===== src/rtl/shift_arbiter.sv =====
// shift_arbiter: round-robin arbiter for two requesters sharing an iterative 16-bit shifter.
// Each command carries an operand and a 5-bit signed shift amount. A non-negative amount
// shifts left and a negative amount shifts logical right. The shift is applied at most STEP
// bits per cycle. The result is returned on a valid/ready port, tagged with the requester id.
//
// Ports:
//   clk, rst_n                  clock, asynchronous active-low reset
//   req{0,1}_valid/_ready       command handshake per requester
//   req{0,1}_data[15:0]         operand
//   req{0,1}_imm[4:0]           signed shift amount (two's complement)
//   rsp_valid/rsp_ready         result handshake
//   rsp_data[15:0], rsp_id      result and originating requester
//   busy                        high while shifting or holding a result
module shift_arbiter #(
  parameter int unsigned STEP = 1  // 1, 2, 4, 8 or 16
) (
  input  logic        clk,
  input  logic        rst_n,
  input  logic        req0_valid,
  output logic        req0_ready,
  input  logic [15:0] req0_data,
  input  logic [4:0]  req0_imm,
  input  logic        req1_valid,
  output logic        req1_ready,
  input  logic [15:0] req1_data,
  input  logic [4:0]  req1_imm,
  output logic        rsp_valid,
  input  logic        rsp_ready,
  output logic [15:0] rsp_data,
  output logic        rsp_id,
  output logic        busy
);

  typedef enum logic [1:0] {StIdle, StShift, StResp} state_e;

  localparam logic [4:0] StepAmt = 5'(STEP);

  state_e      state_q, state_d;
  logic [15:0] acc_q, acc_d;
  logic [4:0]  rem_q, rem_d;   // remaining magnitude, 0..16
  logic        dir_q, dir_d;   // 1 = right
  logic        id_q, id_d;
  logic        last_q, last_d; // last granted requester

  logic [4:0]  k;
  logic [4:0]  sel_imm;
  logic [15:0] sel_data;

  always_comb begin
    state_d    = state_q;
    acc_d      = acc_q;
    rem_d      = rem_q;
    dir_d      = dir_q;
    id_d       = id_q;
    last_d     = last_q;
    req0_ready = 1'b0;
    req1_ready = 1'b0;
    sel_imm    = req0_imm;
    sel_data   = req0_data;
    // k never exceeds rem, so rem cannot underflow.
    k          = (rem_q < StepAmt) ? rem_q : StepAmt;

    unique case (state_q)
      StIdle: begin
        // Ties go to the requester that was not granted last.
        req0_ready = req0_valid & (~req1_valid | last_q);
        req1_ready = req1_valid & (~req0_valid | ~last_q);
        if (req1_ready) begin
          sel_imm  = req1_imm;
          sel_data = req1_data;
        end
        if (req0_ready || req1_ready) begin
          acc_d  = sel_data;
          dir_d  = sel_imm[4];
          // Negation of 5'b10000 stays 5'b10000, which is the wanted magnitude 16.
          rem_d  = sel_imm[4] ? (~sel_imm + 5'd1) : sel_imm;
          id_d   = req1_ready;
          last_d = req1_ready;
          state_d = (rem_d != 5'd0) ? StShift : StResp;
        end
      end
      StShift: begin
        acc_d = dir_q ? (acc_q >> k) : (acc_q << k);
        rem_d = rem_q - k;
        if (rem_q == k) begin
          state_d = StResp;
        end
      end
      StResp: begin
        if (rsp_ready) begin
          state_d = StIdle;
        end
      end
      default: begin
        state_d = StIdle;
      end
    endcase
  end

  always_ff @(posedge clk or negedge rst_n) begin
    if (!rst_n) begin
      state_q <= StIdle;
      acc_q   <= 16'h0000;
      rem_q   <= 5'd0;
      dir_q   <= 1'b0;
      id_q    <= 1'b0;
      last_q  <= 1'b1;
    end else begin
      state_q <= state_d;
      acc_q   <= acc_d;
      rem_q   <= rem_d;
      dir_q   <= dir_d;
      id_q    <= id_d;
      last_q  <= last_d;
    end
  end

  assign rsp_valid = (state_q == StResp);
  assign rsp_data  = acc_q;
  assign rsp_id    = id_q;
  assign busy      = (state_q != StIdle);

endmodule


===== config.mk =====
export PLATFORM = asap7
export DESIGN_NAME = shift_arbiter
export DESIGN_NICKNAME = d
export VERILOG_FILES = /design/src/rtl/shift_arbiter.sv
export SDC_FILE = /design/constraint.sdc
export NUM_CORES = 1
export LEC_CHECK = 0
export BUFFER_PORTS_ARGS = -buffer_cell BUFx2_ASAP7_75t_R
export CORE_MARGIN = 2
export CORE_UTILIZATION = 31
export CORNER = TC
export CTS_CLUSTER_SIZE = 30
export DETAILED_ROUTE_END_ITERATION = 8
export SLEW_MARGIN = 20
export SYNTH_ARGS = -nofsm -noshare
export SYNTH_HDL_FRONTEND = slang
export SYNTH_SLANG_ARGS = --single-unit

===== constraint.sdc =====
# times in ps, capacitances in fF
create_clock -name clk -period 330 [get_ports clk]
set_input_delay 66 -clock clk [delete_from_list [all_inputs] [get_ports clk]]
set_output_delay 66 -clock clk [all_outputs]
set_load 1 [all_outputs]

==> results of run 1 <==
## metal layers
metal	GRT usage, %	wire [µm]
M5	1.858	41
M6	0	0
M3	8.843	351
M4	1.938	81
M2	11.52	333
M7	0	0
## metrics by stage
stage,cells,total power [mW]
after CTS,397,0.8148
after global routing,397,0.8451
after floorplan,260,0.6823
after detailed placement,392,0.7732
after global placement,392,0.7713
final,397,0.8110
## flip-flops by register name, summed over array words and instances (netlist names)
name      count
rsp_data     16
rem_q         5
state_q       2
dir_q         1
last_q        1
rsp_id        1
## power breakdown
part | leakage, nW | total [mW] | internal, mW | switching [mW]
Combinational | 20.4 | 0.555 | 0.292 | 0.263
Sequential | 4.63 | 0.214 | 0.167 | 0.0472
Clock | 0.281 | 0.0415 | 0.0108 | 0.0307
Total | 25.3 | 0.811 | 0.470 | 0.341
## repair_timing
action | CTS | global route
gates resized for setup | 0 | 0
hold endpoints to repair | 0 | 0
endpoints found under the setup margin | 1 | 0
setup buffers | 1 | 0
## critical path, cell delays in order (launching register included)
cell and delay, ps:
DFFASRHQNx1 73, OAI21x1 21, BUFx3 38, NOR2x1 24
BUFx2 26
## logic make-up (layout without fill, tap and decap cells)
kind of cell / Yosys count / after routing / share of synthesized area, %
other cells: 1 / 26 / 0.1460
flops: 26 / 26 / 32.90
simple gates: 74 / 74 / 23.60
buf+inv: 38 / 105 / 8.613
xor+xnor: 3 / 3 / 1.606
compound gates: 93 / 93 / 33.14
## area by class of cell
| class | instances | area [µm²] |
|---|---|---|
| Tie cell | 26 | 1.137 |
| Clock inverter | 1 | 0.07290 |
| Tap cell | 70 | 2.041 |
| Multi-Input combinational cell | 170 | 17.48 |
| Fill cell | 526 | 54.68 |
| Clock buffer | 3 | 0.2187 |
| Sequential cell | 26 | 9.856 |
| Timing Repair Buffer | 78 | 5.847 |
| Inverter | 23 | 1.035 |
## how the worst min path moves through the flow
stage,startpoint,to,slack (ps),cells past startpoint
after floorplan,rst_n,last_q,39,0
after global placement,rsp_data[14],rsp_data[14],65,1
after detailed placement,rsp_data[14],rsp_data[14],64,1
after CTS,rst_n,rsp_data[7],25,1
after global routing,rst_n,rsp_data[6],22,1
final,rst_n,rsp_data[8],20,1
## cell usage in the layout, fill, tap and decap left out
| master | synthesis | routed |
|---|---|---|
| BUFx2 | 8 | 70 |
| OA21x2 | 45 | 45 |
| NOR2x1 | 34 | 34 |
| DFFASRHQNx1 | 26 | 26 |
| TIEHIx1 | 1 | 26 |
| INVx1 | 21 | 21 |
| AO21x1 | 18 | 18 |
| OR4x1 | 13 | 13 |
| BUFx3 | 1 | 11 |
| OA211x2 | 10 | 10 |
| NAND2x1 | 8 | 8 |
| AOI21x1 | 7 | 7 |
| AO221x1 | 6 | 6 |
| OR2x2 | 4 | 4 |
| OAI21x1 | 3 | 3 |
| AND3x1 | 3 | 3 |
| XNOR2x2 | 3 | 3 |
| AND2x2 | 3 | 3 |
| INVx2 | 2 | 2 |
| AND3x4 | 2 | 2 |
| OR3x1 | 2 | 2 |
| AO32x1 | 2 | 2 |
| OR3x2 | 2 | 2 |
| AOI211x1 | 1 | 1 |
| NAND2x2 | 1 | 1 |
| AND2x4 | 1 | 1 |
| OA33x2 | 1 | 1 |
| OR5x1 | 1 | 1 |
| INVx3 | 0 | 1 |
==> metrics.md, run 1 <==
| Metric | Value |
|---|---|
| Outcome | `finished, final reports clean` |
| Max Cap Violations | `0` |
| Final Core Density | `40.81%` |
| Post-route setup TNS | `0 ps` |
| Chip height | `13.83 µm` |
| R2R setup slack | `35 ps` |
| Synth cell count leaders | `OA21x2, NOR2x1, DFFASRHQNx1` |
| Most used DFF post-synth | `DFFASRHQNx1` |
| Peak supply drop | `4.053 mV` |
| Clock Skew | `4.768 ps` |
| Worst Setup SP | `last_q` |
| CTS Hold Bufs | `0` |
| Buffer depth of the longest clock path | `2` |
| Setup Crit Path Kind | `reg -> out` |
| Drt initial violations | `103` |
| Warning count from the yosys run | `1` |
| ANT cells | `0` |
| Clock transition at path regs | `50 ps` |
| Fraction of registers with async set/reset | `100.0%` |
| DRC errors left | `0` |
| Number of global-route vias before repair | `~2300` |
| Finished Cell Area | `around 38 µm²` |
| Synth area leader | `DFFASRHQNx1` |
| Worst Path Required | `264 ps` |
| Seq/Total Area, Yosys | `between 30 and 40%` |
| Slew headroom | `about three fifths` |
| RSZ-0062 raised after global routing | `no` |
| Final worst-path cycle share | `91.23%` |
| DR pass1 iterations | `4` |
| I/O pins | `68` |
| Crit. End Element | `output port` |
| Layout Nets | `375` |
| GRT Residual Overflow | `0` |
| CTS sink cnt | `26` |
| Final setup viols | `0` |
| Hold slack final | `around 20 ps` |
| Core area | `92.36 µm²` |
| GP Congestion | `0.5612` |
| Max FO, Critical Path | `17` |
| Std cell rows | `35` |
| Vias | `2558` |
| Top post-synthesis cells by area | `DFFASRHQNx1, OA21x2, NOR2x1` |
| Antenna-violating nets left | `0` |
| Critical path endpoint | `req1_ready` |
| Final worst slack | `roughly 29 ps` |
| Cells after Synth | `235` |
| GRT Util Overall | `4.925%` |
| Htree depth | `1` |
| Final worst path period need | `around 300 ps` |
| Avg Inst Size Synth | `0.1275 µm²` |
| R2r startpoint | `state_q[0]` |
| Die area | `191.3 µm²` |
| Initial core utilization | `approximately a third` |
| Worst-Margin Slew | `122.3 ps` |
| Most frequent cell after synthesis | `OA21x2` |
| Root Buffer | `BUFx2` |
| Worst hold path class | `in -> async` |
| Post-synth cell types | `29` |
| CTS tree | `done` |
| Placed inst area | `about 37 µm²` |
| CTS buffer count | `3` |
| R2R Path End | `rsp_data[2]` |
| Max Clk Rate | `3.322 GHz` |
| FF+latch count, synth | `26` |
| Setup Slack @ Placement | `between 30 and 40 ps` |
| HPWL after detailed placement | `656.3 µm` |
| CP arrival | `235 ps` |
| Chip width | `13.83 µm` |
| WL/cell | `2.033 µm` |
| Largest net degree at the start of global routing | `27` |
| Layout area overhead | `25.79%` |
| Final hold vios | `0` |
| Mapped Area | `between 20 and 30 µm²` |
| Via density per instance | `between 6 and 7` |
| Leak Pwr | `between 20 and 30 nW` |
| Worst reg2reg path depth | `7` |
| Input/output buffers | `67` |
| Final WL | `807 µm` |
| Share of cells above drive strength 1 | `47.71%` |
| Critical Path Start Type | `flop` |
| First-pass GRT wire length | `1234 µm` |
| Pwr dens | `roughly 22000 nW/µm²` |
| Clock Latency Late Sink | `53 ps` |
| Slew Viols, Final | `0` |
| Top cell type's share of synthesized area | `32.90%` |
(Power assumes the default switching activity.)
==> run 2: changes to the inputs <==
--- a/config.mk
+++ b/config.mk
@@ -5,13 +5,13 @@
 export SDC_FILE = /design/constraint.sdc
 export NUM_CORES = 1
 export LEC_CHECK = 0
+export ABC_AREA = 1
 export BUFFER_PORTS_ARGS = -buffer_cell BUFx2_ASAP7_75t_R
 export CORE_MARGIN = 2
 export CORE_UTILIZATION = 31
 export CORNER = TC
 export CTS_CLUSTER_SIZE = 30
 export DETAILED_ROUTE_END_ITERATION = 8
-export SLEW_MARGIN = 20
 export SYNTH_ARGS = -nofsm -noshare
 export SYNTH_HDL_FRONTEND = slang
 export SYNTH_SLANG_ARGS = --single-unit
==> run 2 against run 1 <==
Compared with the run above: final cell count is 5.0% higher; critical path depth is the same; clock skew increased by 0.27 ps; final area grew 3.9%; clock power down 10%; critical path type unchanged; largest power group unchanged.
==> metrics.md, run 2 <==
| Metric | Value |
|---|---|
| Slew Viols, Final | `0` |
| Worst reg2reg path depth | `6` |
| CP Cell Sequence | `OAI21x1 > BUFx3 > NOR2x1 > BUFx2` |
| Top post-synthesis cells by area | `DFFASRHQNx1, OA21x2, NAND2x1` |
| CTS sink cnt | `26` |
| Via density per instance | `6.096` |
| Seq/Total Area, Yosys | `31.30%` |
| Htree depth | `1` |
| Critical path endpoint | `req1_ready` |
| CP max stage delay | `74 ps` |
| Sw frac | `46.15%` |
| Drt initial violations | `46` |
| Final worst-path cycle share | `a little over nine tenths` |
| Most frequent cell after synthesis | `OA21x2` |
| Clock transition at path regs | `about 43 ps` |
| Setup bufs post-CTS | `0` |
| Antenna-violating nets left | `0` |
| Mapped Area | `31.49 µm²` |
| CTS Hold Bufs | `0` |
| Initial core utilization | `32.43%` |
| HPWL after detailed placement | `between 600 and 700 µm` |
| Chip width | `about 14 µm` |
| Leak Pwr | `about 26 nW` |
| Input/output buffers | `67` |
| GRT Util Overall | `4.753%` |
| Final worst slack | `15.60 ps` |
| DR pass1 iterations | `3` |
| Crit path max-delay family | `flip-flops` |
| Clock Skew | `roughly 5.0 ps` |
| Sw power | `384.8 µW` |
| Share of cells above drive strength 1 | `43.48%` |
| ANT cells | `0` |
| Core area | `approximately 97 µm²` |
| Comb power frac | `70.3%` |
| Hold slack final | `between 20 and 25 ps` |
| Final Total Pwr | `around 830 µW` |
| Worst Setup SP | `last_q` |
| Slew headroom | `60.32%` |
| GRT Residual Overflow | `0` |
| Max Clk Rate | `3.181 GHz` |
| Post-synth cell types | `34` |
| Layout area overhead | `24.30%` |
| Setup Crit Path Kind | `reg -> out` |
| GP Congestion | `~0.54` |
| CTS buffer count | `3` |
| Worst-Margin Slew | `127.0 ps` |
| Clock Latency Late Sink | `51 ps` |
| Final worst path period need | `around 310 ps` |
| CP arrival | `between 200 and 250 ps` |
| Synth area leader | `DFFASRHQNx1` |
| RSZ-0062 raised after global routing | `no` |
| Final Core Density | `40.32%` |
| Bufs and invs on worst path | `2` |
| Worst path slowest cell | `DFFASRHQNx1` |
| Chip height | `14.08 µm` |
| Outcome | `finished, final reports clean` |
| Highest-count cells in the layout ignoring fill and taps | `BUFx2, OA21x2, INVx1` |
| Post-route setup TNS | `0 ps` |
| Worst Path Required | `264 ps` |
| Synth cell count leaders | `OA21x2, INVx1, DFFASRHQNx1` |
| Max FO, Critical Path | `13` |
| Setup Slack @ Placement | `between 30 and 40 ps` |
| Pwr dens | `21300 nW/µm²` |
| Final setup viols | `0` |
| Cells after Synth | `254` |
| Crit. End Element | `output port` |
| Max Cap Violations | `0` |
| Layout Nets | `roughly 390` |
| Most used DFF post-synth | `DFFASRHQNx1` |
| Resized Gates After CTS | `0` |
| Most common cell after layout, fill and taps aside | `BUFx2` |
| Max reg flops | `16` |
| First-pass GRT wire length | `between 1000 and 1500 µm` |
| Top cell type's share of synthesized area | `31.30%` |
| Internal power | `449.0 µW` |
| R2R Path End | `rsp_data[2]` |
| DRC errors left | `0` |
| Largest net degree at the start of global routing | `27` |
| Avg Inst Size Synth | `0.1240 µm²` |
| Number of global-route vias before repair | `2421` |
| R2r startpoint | `state_q[1]` |
| Std cell rows | `36` |
| Root Buffer | `BUFx2` |
| FF+latch count, synth | `26` |
| Final hold vios | `0` |
| Buffer depth of the longest clock path | `2` |
| Clk pwr share | `under 10%` |
| Number of cells on the critical path | `4` |
| Die area | `between 150 and 200 µm²` |
| Vias | `2542` |
| Fraction of registers with async set/reset | `100.0%` |
| R2R setup slack | `between 20 and 30 ps` |
| Final WL | `776 µm` |
| WL/cell | `about 1.9 µm` |
| CTS tree | `done` |
| Critical Path Start Type | `flop` |
| Warning count from the yosys run | `1` |
| I/O pins | `~70` |
| Peak supply drop | `5.073 mV` |
| Reg power frac | `25.2%` |
| Worst hold path class | `in -> async` |
[run 2: layout make-up]
cell class              instances  area [µm²]
multi-input cells             179       18.57
clock buffers                   3      0.2187
inverters                      37       1.764
tie cells                      26       1.137
repair buffers                 74       5.497
well taps                      72       2.100
fillers                       534       57.96
flip-flops and latches         26       9.856
[run 2: worst min-delay path by stage]
stage                         endpoint  depth (start not counted)   startpoint  slack (ps)
after floorplan                 last_q                          0        rst_n          39
after global placement     rsp_data[0]                          1  rsp_data[0]          58
after detailed placement   rsp_data[0]                          1  rsp_data[0]          57
after CTS                 rsp_data[10]                          1        rst_n          27
after global routing      rsp_data[10]                          1        rst_n          28
final                     rsp_data[10]                          1        rst_n          24
[run 2: cell families (layout without fill, tap and decap cells)]
family                 after synthesis  in the layout  synth area share [%]
flip-flops                          26             26                 31.30
AND/OR/NAND/NOR                     78             78                 22.36
buffers and inverters               48            114                 9.583
other                                1             26                0.1389
AO/OA/AOI/OAI                       99             99                 35.60
XOR/XNOR                             2              2                 1.019
[run 2: worst register-to-register path, stage by stage, from the launching register on]
cell	delay [ps]
DFFASRHQNx1	87
NAND2x2	44
INVx2	32
AO21x1	37
INVx4	32
NOR2x1	33
AOI22x1	18
[run 2: through the flow]
stage	cells	instance area, µm²
2_1_floorplan	279	32.59
3_3_place_gp	414	38.93
3_5_place_dp	414	38.93
4_1_cts	417	39.15
5_1_grt	417	39.15
6_report	417	39.15
[run 2: power by group through the flow]
stage | registers (mW) | logic [mW] | clock network (mW)
after CTS | 0.210 | 0.592 | 0.0376
after global routing | 0.213 | 0.620 | 0.0400
final | 0.210 | 0.586 | 0.0373
after detailed placement | 0.214 | 0.592 | 0
after global placement | 0.214 | 0.587 | 0
after floorplan | 0.208 | 0.515 | 0
[run 2: per-layer routing]
metal  vias up  wire [µm]  track usage (%)
M1        1004          -                -
M4          37         68            1.722
M2        1377        307            10.38
M5           0         39            1.742
M3         124        361            9.347
M6           0          0                0
M7           -          0                0
==> run 3: changes to the inputs <==
--- a/config.mk
+++ b/config.mk
@@ -7,11 +7,14 @@
 export LEC_CHECK = 0
 export ABC_AREA = 1
 export BUFFER_PORTS_ARGS = -buffer_cell BUFx2_ASAP7_75t_R
+export CELL_PAD_IN_SITES_DETAIL_PLACEMENT = 0
+export CELL_PAD_IN_SITES_GLOBAL_PLACEMENT = 2
 export CORE_MARGIN = 2
 export CORE_UTILIZATION = 31
 export CORNER = TC
 export CTS_CLUSTER_SIZE = 30
 export DETAILED_ROUTE_END_ITERATION = 8
+export PLACE_DENSITY_LB_ADDON = 0.1
 export SYNTH_ARGS = -nofsm -noshare
 export SYNTH_HDL_FRONTEND = slang
 export SYNTH_SLANG_ARGS = --single-unit
==> run 3 against run 2 <==
Compared with the run above: sequential share of layout area down 0.17 points; final cell count up 0.48%; wire length up 8.6%; sequential power about the same; worst hold slack worse by 10 ps; non-clock buffer count up 1; register-to-register slack better by 8 ps; core utilization up 0.27 points; highest routed layer unchanged; critical path depth down 1.
==> metrics.md, run 3 (synthesis results as in run 2) <==
| Metric | Value |
|---|---|
| Outcome | `finished, final reports clean` |
| Most common cell after layout, fill and taps aside | `BUFx2` |
| Max FO, Critical Path | `5` |
| Clock transition at path regs | `46 ps` |
| Finished Cell Area | `39.41 µm²` |
| Layout Nets | `approximately 400` |
| Crit path max-delay family | `flip-flops` |
| CP Cell Sequence | `AND2x2 > OA211x2 > BUFx2` |
| Max reg flops | `16` |
| Layout area overhead | `25.14%` |
| Final worst path period need | `299.7 ps` |
| Std cell rows | `36` |
| Leak Pwr | `between 20 and 30 nW` |
| Antenna-violating nets left | `0` |
| Highest-count cells in the layout ignoring fill and taps | `BUFx2, OA21x2, INVx1` |
| GRT Residual Overflow | `0` |
| Drt initial violations | `29` |
| RSZ-0062 raised after global routing | `no` |
| Final WL | `about 840 µm` |
| Chip height | `14.08 µm` |
| Setup Slack @ Placement | `approximately 12 ps` |
| CP arrival | `approximately 230 ps` |
| Share of cells above drive strength 1 | `43.80%` |
| Root Buffer | `BUFx2` |
| Via density per instance | `a little over 6` |
| CTS sink cnt | `26` |
| Input/output buffers | `67` |
| Pwr dens | `21570 nW/µm²` |
| Htree depth | `1` |
| Crit. End Element | `output port` |
| Die area | `198.2 µm²` |
| DRC errors left | `0` |
| Final Non-Filler Cells | `approximately 420` |
| GP Congestion | `0.5285` |
| CTS tree | `done` |
| Critical Path Start Type | `flop` |
| CTS buffer count | `3` |
| Setup bufs post-CTS | `1` |
| Initial core utilization | `32.43%` |
| Fill count | `545` |
| Clock Skew | `between 5 and 6 ps` |
| Resized Gates After CTS | `0` |
| DR pass1 iterations | `2` |
| HPWL after detailed placement | `689.4 µm` |
| Total placed cells including tap cells | `~410` |
| Setup Crit Path Kind | `reg -> out` |
| R2r startpoint | `state_q[1]` |
| Largest net degree at the start of global routing | `23` |
| Slew headroom | `71.68%` |
| I/O pins | `68` |
| Vias | `2558` |
| Max Clk Rate | `around 3.3 GHz` |
| Final worst slack | `30.33 ps` |
| Final Core Density | `40.59%` |
| Final setup viols | `0` |
| CTS Hold Bufs | `0` |
| First-pass GRT wire length | `around 1300 µm` |
| WL/cell | `2.012 µm` |
| Worst Path Required | `around 260 ps` |
| Worst path slowest cell | `DFFASRHQNx1` |
| Worst-Margin Slew | `90.64 ps` |
| Core area | `between 90 and 100 µm²` |
| ANT cells | `0` |
| Final hold vios | `0` |
| Max Cap Violations | `0` |
| Final worst-path cycle share | `90.81%` |
| Chip width | `14.08 µm` |
| Slew Viols, Final | `0` |
| Worst hold path class | `in -> async` |
| Worst Setup SP | `state_q[1]` |
| Peak supply drop | `approximately 5 mV` |
| Bufs and invs on worst path | `1` |
| Placed inst area | `38.93 µm²` |
| GRT Util Overall | `under 10%` |
| Number of global-route vias before repair | `2310` |
| Buffer depth of the longest clock path | `2` |
| Clock Latency Late Sink | `52 ps` |
| Post-route setup TNS | `0 ps` |
| CP max stage delay | `88 ps` |
## run 3: cell count changes in the layout (fill, tap and decap cells not counted), sizes merged
cell,before,now
BUF,77,79
## run 3: worst register-to-register path, stage delays in order, from the launching register on
cell,delay [ps]
DFFASRHQNx1,88
AND2x2,37
INVx3,12
NOR2x2,17
AO21x1,36
INVx4,35
NOR2x1,32
AOI22x1,19
## run 3: per-layer routing
layer	vias up	GRT usage (%)	wire, µm
M7	-	0	0
M2	1364	11.71	354
M4	31	2.323	81
M1	1007	-	-
M5	0	1.394	30
M3	156	9.485	377
M6	0	0	0
## run 3: report_power, final
part | switching (mW) | internal (mW)
Clock | 0.0291 | 0.0196
Combinational | 0.320 | 0.272
Sequential | 0.0418 | 0.168
## run 3: path summary, 6_finish.rpt
path	slack, ps	endpoint	cells past startpoint
worst max register to register	36	rsp_data[6]	7
max in group asynchronous	243	state_q[1]	2
min in group clk	27	state_q[1]	3
worst min-delay path	14	rsp_data[6]	1
worst min register to register	56	rsp_data[10]	1
worst max-delay path	30	req0_ready	3
## run 3: final cells by class
class / instances / area [µm²] / area share (%)
clock buffers: 4 / 0.3937 / 0.9989
inverters: 37 / 1.764 / 4.477
multi-input cells: 179 / 18.57 / 47.13
flip-flops and latches: 26 / 9.856 / 25.01
well taps: 72 / 2.100 / 5.327
tie cells: 26 / 1.137 / 2.886
repair buffers: 75 / 5.584 / 14.17
## run 3: through the flow
stage	hold slack, ps	power [mW]
floorplan	39.33	0.7235
global placement	57.74	0.8105
detailed placement	58.06	0.8113
CTS	14.72	0.8606
global route	13.12	0.8926
finish	14.28	0.8502
